<file path="config.mk">
export PLATFORM = ihp-sg13g2
export DESIGN_NAME = mem_responder_flat
export DESIGN_NICKNAME = d
export VERILOG_FILES = /design/src/rtl/mem_responder_if.sv /design/src/rtl/mem_responder.sv /design/src/flat_wrapper.sv
export SDC_FILE = /design/constraint.sdc
export NUM_CORES = 2
export LEC_CHECK = 0
export BUFFER_PORTS_ARGS = -buffer_cell sg13g2_buf_2
export CAP_MARGIN = 20
export CORE_ASPECT_RATIO = 1.4
export CORE_MARGIN = 20
export CORE_UTILIZATION = 62
export DETAILED_ROUTE_END_ITERATION = 8
export PLACE_DENSITY = 0.79
export SKIP_CTS_REPAIR_TIMING = 1
export SLEW_MARGIN = 20
export SYNTH_ARGS = -nofsm -noshare
export SYNTH_HDL_FRONTEND = slang
export SYNTH_SLANG_ARGS = --single-unit
</file>
<file path="constraint.sdc">
create_clock -name CLK -period 3.6 [get_ports CLK]
set_input_delay 0 -clock CLK [delete_from_list [all_inputs] [get_ports CLK]]
set_output_delay 0 -clock CLK [all_outputs]
set_load 0.01 [all_outputs]
</file>
<file path="src/rtl/mem_responder_if.sv">
// Request/response bus between the CPU memory port and mem_responder.
//
// Handshake: the initiator raises MemRead or MemWrite and holds it, together
// with a stable ADDR (and dataIn for writes), until it sees ready=1. ready is
// a registered one-cycle pulse. err, when set, coincides with that pulse, and
// MemOut is valid in the same cycle. The initiator drops its request in the
// ready cycle. A request that is still high in the following cycle is taken
// as a new request.
interface mem_responder_if;
  logic        MemRead;
  logic        MemWrite;
  logic [15:0] ADDR;
  logic [15:0] dataIn;
  logic [15:0] MemOut;
  logic        ready;
  logic        err;

  modport master (
    output MemRead, MemWrite, ADDR, dataIn,
    input  MemOut, ready, err
  );

  modport slave (
    input  MemRead, MemWrite, ADDR, dataIn,
    output MemOut, ready, err
  );
endinterface

</file>
<file path="src/rtl/mem_responder.sv">
// Wait-stated memory responder. It serves a RAM of 2^DEPTH_LOG2 16-bit words,
// an I/O output word at IO_BASE (reads return io_in), and a read-only access
// counter at IO_BASE+1. Each request runs IDLE -> WAIT x WAIT_CYCLES -> ACK.
// The access itself happens on the edge that enters ACK.
module mem_responder #(
  parameter int          DEPTH_LOG2  = 8,
  parameter int          WAIT_CYCLES = 2,
  parameter logic [15:0] IO_BASE     = 16'hFF00
) (
  input  logic              CLK,
  input  logic              reset,
  mem_responder_if.slave    bus,
  input  logic [15:0]       io_in,
  output logic [15:0]       io_out,
  output logic [1:0]        fsm_state
);

  localparam int          RAM_WORDS = 1 << DEPTH_LOG2;
  localparam logic [3:0]  WAIT_N    = 4'(WAIT_CYCLES);
  localparam logic [15:0] CNT_ADDR  = IO_BASE + 16'd1;

  typedef enum logic [1:0] {
    IDLE = 2'd0,
    WAIT = 2'd1,
    ACK  = 2'd2
  } state_t;

  state_t      state;
  logic [3:0]  wait_cnt;
  logic        rd_q;
  logic        wr_q;
  logic [15:0] addr_q;
  logic [15:0] data_q;
  logic [15:0] acc_cnt;
  logic [15:0] mem_out;
  logic        ready_q;
  logic        err_q;

  logic [15:0] ram [RAM_WORDS];

  logic        req_in;
  logic        go_ack;
  logic        acc_rd;
  logic        acc_wr;
  logic [15:0] acc_addr;
  logic [15:0] acc_data;
  logic        hit_io;
  logic        hit_cnt;
  logic        hit_ram;
  logic        conflict;
  logic        acc_err;
  logic        ram_we;
  logic [DEPTH_LOG2-1:0] ram_idx;

  assign bus.MemOut = mem_out;
  assign bus.ready  = ready_q;
  assign bus.err    = err_q;
  assign fsm_state  = state;

  // Decode the access that happens on the edge entering ACK. With zero wait
  // states that edge leaves IDLE, so the live (stable) inputs stand in for
  // the not-yet-latched copies.
  always_comb begin
    req_in   = bus.MemRead | bus.MemWrite;
    go_ack   = ((state == IDLE) && req_in && (WAIT_N == 4'd0)) ||
               ((state == WAIT) && (wait_cnt == WAIT_N));
    acc_rd   = (state == IDLE) ? bus.MemRead  : rd_q;
    acc_wr   = (state == IDLE) ? bus.MemWrite : wr_q;
    acc_addr = (state == IDLE) ? bus.ADDR     : addr_q;
    acc_data = (state == IDLE) ? bus.dataIn   : data_q;
    hit_io   = (acc_addr == IO_BASE);
    hit_cnt  = (acc_addr == CNT_ADDR);
    hit_ram  = !hit_io && !hit_cnt &&
               ({16'd0, acc_addr} < 32'(RAM_WORDS));
    conflict = acc_rd && acc_wr;
    acc_err  = conflict || !(hit_io || hit_cnt || hit_ram);
    ram_idx  = acc_addr[DEPTH_LOG2-1:0];
    ram_we   = go_ack && acc_wr && !acc_rd && hit_ram && !reset;
  end

  // RAM write port; contents deliberately survive reset.
  always_ff @(posedge CLK) begin
    if (ram_we) begin
      ram[ram_idx] <= acc_data;
    end
  end

  // Request FSM, access counter and registered outputs.
  always_ff @(posedge CLK or posedge reset) begin
    if (reset) begin
      state    <= IDLE;
      wait_cnt <= 4'd0;
      rd_q     <= 1'b0;
      wr_q     <= 1'b0;
      addr_q   <= 16'd0;
      data_q   <= 16'd0;
      acc_cnt  <= 16'd0;
      mem_out  <= 16'd0;
      ready_q  <= 1'b0;
      err_q    <= 1'b0;
      io_out   <= 16'd0;
    end else begin
      ready_q <= 1'b0;
      err_q   <= 1'b0;

      if (go_ack) begin
        ready_q <= 1'b1;
        err_q   <= acc_err;
        acc_cnt <= acc_cnt + 16'd1;
        if (!conflict) begin
          if (acc_rd) begin
            if (hit_io)       mem_out <= io_in;
            else if (hit_cnt) mem_out <= acc_cnt;
            else if (hit_ram) mem_out <= ram[ram_idx];
            else              mem_out <= 16'd0;
          end else if (acc_wr && hit_io) begin
            io_out <= acc_data;
          end
        end
      end

      case (state)
        IDLE: begin
          if (req_in) begin
            rd_q   <= bus.MemRead;
            wr_q   <= bus.MemWrite;
            addr_q <= bus.ADDR;
            data_q <= bus.dataIn;
            if (WAIT_N == 4'd0) begin
              state <= ACK;
            end else begin
              state    <= WAIT;
              wait_cnt <= 4'd1;
            end
          end
        end
        WAIT: begin
          if (wait_cnt == WAIT_N) state <= ACK;
          else                    wait_cnt <= wait_cnt + 4'd1;
        end
        ACK:     state <= IDLE;
        default: state <= IDLE;
      endcase
    end
  end

endmodule

</file>
<file path="src/flat_wrapper.sv">
// flat-port wrapper written by rule: the top's interface ports become plain ports
module mem_responder_flat 
#(
  parameter int          DEPTH_LOG2  = 8,
  parameter int          WAIT_CYCLES = 2,
  parameter logic [15:0] IO_BASE     = 16'hFF00
)
  (CLK, reset, io_in, io_out, fsm_state, bus_MemRead, bus_MemWrite, bus_ADDR, bus_dataIn, bus_MemOut, bus_ready, bus_err);
  mem_responder_if bus_i ();
  input  logic CLK;
  input  logic reset;
  input  logic [15:0] io_in;
  output logic [15:0] io_out;
  output logic [1:0] fsm_state;
  input wire logic [$bits(bus_i.MemRead)-1:0] bus_MemRead;
  input wire logic [$bits(bus_i.MemWrite)-1:0] bus_MemWrite;
  input wire logic [$bits(bus_i.ADDR)-1:0] bus_ADDR;
  input wire logic [$bits(bus_i.dataIn)-1:0] bus_dataIn;
  output wire logic [$bits(bus_i.MemOut)-1:0] bus_MemOut;
  output wire logic [$bits(bus_i.ready)-1:0] bus_ready;
  output wire logic [$bits(bus_i.err)-1:0] bus_err;
  assign bus_i.MemRead = bus_MemRead;
  assign bus_i.MemWrite = bus_MemWrite;
  assign bus_i.ADDR = bus_ADDR;
  assign bus_i.dataIn = bus_dataIn;
  assign bus_MemOut = bus_i.MemOut;
  assign bus_ready = bus_i.ready;
  assign bus_err = bus_i.err;
  mem_responder #(.DEPTH_LOG2(DEPTH_LOG2), .WAIT_CYCLES(WAIT_CYCLES), .IO_BASE(IO_BASE)) u_core (.CLK(CLK), .reset(reset), .bus(bus_i), .io_in(io_in), .io_out(io_out), .fsm_state(fsm_state));
endmodule
</file>
==> results.sh <==
export IMPL_status="complete, but fails checks"
export IMPL_violations="max-fanout violations"
export IMPL_multi_input_area_mm2=0.110
export IMPL_whs_path_depth=2
export IMPL_vias_per_cell=6.85
export IMPL_drc_errors=0
export IMPL_area_growth_pct=18.4
export IMPL_busiest_layer="Metal2"
export IMPL_synth_ff_type="dfrbpq_1"
export IMPL_power_switching_mw=37.8
export IMPL_hold_class="reg -> reg"
export IMPL_place_gp_congestion=0.583
export IMPL_hold_viol_final=0
export IMPL_power_frac_clock_pct=33.6
export IMPL_io_pins=88
export IMPL_crit_slowest_cell="nand4_1"
export IMPL_num_vias=167984
export IMPL_grt_pass1_wl_um=1260000
export IMPL_maxSlewHeadroom_pct=40.5
export IMPL_required_ns=3.98
export IMPL_fin_crit_ns=3.46
export IMPL_max_stage_delay_ns=0.50
export IMPL_taps=0
export IMPL_path_common_cell="buf_4"
export IMPL_cts_made_buffers=661
export IMPL_arrival_ns=3.84
export IMPL_grt_usage_pct=17.6
export IMPL_dieArea_mm2=0.618
export IMPL_dp_hpwl_um=672000
export IMPL_initial_utilization_pct=62.4
export IMPL_grt_start_max_net_pins=17
export IMPL_grtUsagemetal4_pct=3.64
export IMPL_core_mm2=0.552
export IMPL_final_common_cell="dfrbpq_1"
export IMPL_yosys_warnings=1
export IMPL_h_tree_depth=7
export IMPL_intPower_mw=100
export IMPL_final_setup_tns_ns=0
export IMPL_setup_viol=0
export IMPL_finClkSkew_ns=0.0338
export IMPL_drt_iter0_drc=16718
export IMPL_setup_slack_ns=0.136
export IMPL_syn_inst=18582
export IMPL_finalMaxSlewViolations=0
export IMPL_clk_pin_slew_worst_paths_ns=0.03
export IMPL_vdd_drop_max_uv=23700
export IMPL_place_ws_ns=-0.119
export IMPL_yosys_register_bits=4186
export IMPL_cts_tree="built"
export IMPL_whs_ns=0.281
export IMPL_path_class="reg -> reg"
export IMPL_seq_power_share_pct=46.2
export IMPL_worstMarginPinSlew_ns=1.49
export IMPL_cts_buffer_depth=4
export IMPL_pwr_share_comb_pct=20.2
export IMPL_cp_max_fo=8
export IMPL_post_route_period_util_pct=96.2
export IMPL_critPathTopFamily="simple AND/OR/NAND/NOR gates"
export IMPL_synth_cell_types=35
export IMPL_grt_pass1_vias=152897
export IMPL_p_leak_nw=12000
export IMPL_mostFrequentLayoutCells="dfrbpq_1, nand2_1, tiehi, o21ai_1, buf_1"
export IMPL_worstPathCellList="or2_1, buf_4, mux2_2, buf_4, buf_4, buf_2, buf_1, buf_1, a22oi_1, a21oi_1, or4_1, a22oi_1, nand4_1, nor3_1, a221oi_1"
export IMPL_port_buffers=87
export IMPL_stdcell_count=24529
export IMPL_fmax_mhz=289
export IMPL_power_total_mw=138
export IMPL_clk_latency_ns=0.53
export IMPL_grt_remaining_overflow=0
export IMPL_nets=24452
export IMPL_path_buf_inv=6
export IMPL_nFillCells=22262
export IMPL_cap_violations=0
export IMPL_rows=232
export IMPL_syn_area_per_cell_um2=18.6
export IMPL_ff2ff_path_depth=15
export IMPL_grt_use_metal2_pct=42.4
export IMPL_synth_seq_area_share_pct=59.5
export IMPL_gr_usage_metal3_pct=25.7
export IMPL_cp_start_kind="flop"
export IMPL_drt_pass1_iterations=5
export IMPL_die_y_um=922
export IMPL_regArea_mm2=0.205
export IMPL_dpl_cell_count=23638
export IMPL_p_per_area_mw_per_mm2=338
export IMPL_synth_area_mm2=0.345
export IMPL_drive_gt1_share_pct=5.74
export IMPL_critPathCaptureType="flop"
export IMPL_die_x_um=670
export IMPL_post_drt_wl_per_cell_um=36.6
export IMPL_clkSinkCount=4186
export IMPL_wl_metal3_um=362000
export IMPL_totalWireLength_um=899000
export IMPL_cts_root_buffer="buf_16"
export IMPL_ant_nets=0
export IMPL_swShare_pct=27.4
export IMPL_metal4WireLength_um=119000
export IMPL_antenna_found_initial=14
export IMPL_cp_num_cells=15
export IMPL_rsz0062_at_grt="true"
export IMPL_drv_fanout=11
export IMPL_metal2Wirelength_um=408000
## layer usage
layer,up-vias,share of wire (%)
Metal1,76509,-
Metal2,79427,45
Metal3,11653,40
Metal4,395,13
Metal5,-,1.0
## sequential cells by signal (all words and copies together), names as in the netlist
signal             flops
u_core.rd_q            1
u_core.acc_cnt        16
u_core.wr_q            1
u_core.addr_q         16
u_core.data_q         16
u_core.io_out         16
u_core.bus.MemOut     16
u_core.fsm_state       2
u_core.ram          4096
u_core.bus.err         1
u_core.wait_cnt        4
u_core.bus.ready       1
## worst paths after layout
check                                    start                   end  slack, ns
max                        u_core.fsm_state[0]  u_core.bus.MemOut[6]       0.14
min                          u_core.ram[74][1]     u_core.ram[74][1]       0.28
max reg2reg                u_core.fsm_state[0]  u_core.bus.MemOut[6]       0.14
min reg2reg                  u_core.ram[74][1]     u_core.ram[74][1]       0.28
max in group asynchronous                reset  u_core.bus.MemOut[8]       2.52
min in group asynchronous                reset    u_core.acc_cnt[11]       0.31
## through the flow
step | cell area, um^2 | util, %
after floorplan | 374000 | -
after global placement | 371000 | 67.2
after detailed placement | 371000 | 67.2
after CTS | 406000 | 73.6
after global routing | 408000 | 73.9
final | 408000 | 73.9
## cells by family after synthesis
kind of cell	share of synthesized area [%]
compound gates	20.1
other cells	0.00211
mux	1.26
simple gates	10.5
buf+inv	8.55
xor+xnor	0.0758
flops	59.5
## synth_stat cells (29+ instances only)
library cell     n  area share (%)
a21oi_1       1063             2.8
a22oi_1       2182             6.9
and2_1          29           0.076
buf_1          506             1.1
buf_2          606             1.6
buf_4          734             3.1
buf_8          401             2.7
dfrbpq_1      4186              59
mux2_1         240             1.3
nand2_1       4185             8.8
nand4_1         31           0.098
nor2_1          50            0.11
nor4_1          32            0.10
o21ai_1       3929              10
or4_1          238             1.0
## power groups by stage
stage                     Sequential, mW  Combinational [mW]  Clock, mW
after global routing                63.7                29.3       47.6
after floorplan                     64.1                13.6          0
after CTS                           63.8                26.7       45.9
final                               63.8                27.8       46.4
after global placement              64.3                26.2          0
after detailed placement            64.3                26.4          0
## worst reg2reg max path: stages, from the launching register on
cell and delay (ns):
dfrbpq_1 0.24, or2_1 0.17, buf_4 0.16, mux2_2 0.24
buf_4 0.16, buf_4 0.15, buf_2 0.14, buf_1 0.17
buf_1 0.18, a22oi_1 0.14, a21oi_1 0.13, or4_1 0.31
a22oi_1 0.35, nand4_1 0.50, nor3_1 0.18, a221oi_1 0.09
## area by class of cell
class                      instances  area share [%]
multi-input combinational      12127            27.0
clock buffer                     777            8.63
sequential                      4186            50.2
tie                             4096            7.28
timing repair buffer            3309            6.78
inverter                          19          0.0253
antenna                           13          0.0173
clock inverter                     2         0.00445
Note: power is estimated with default switching activity, not from simulation.
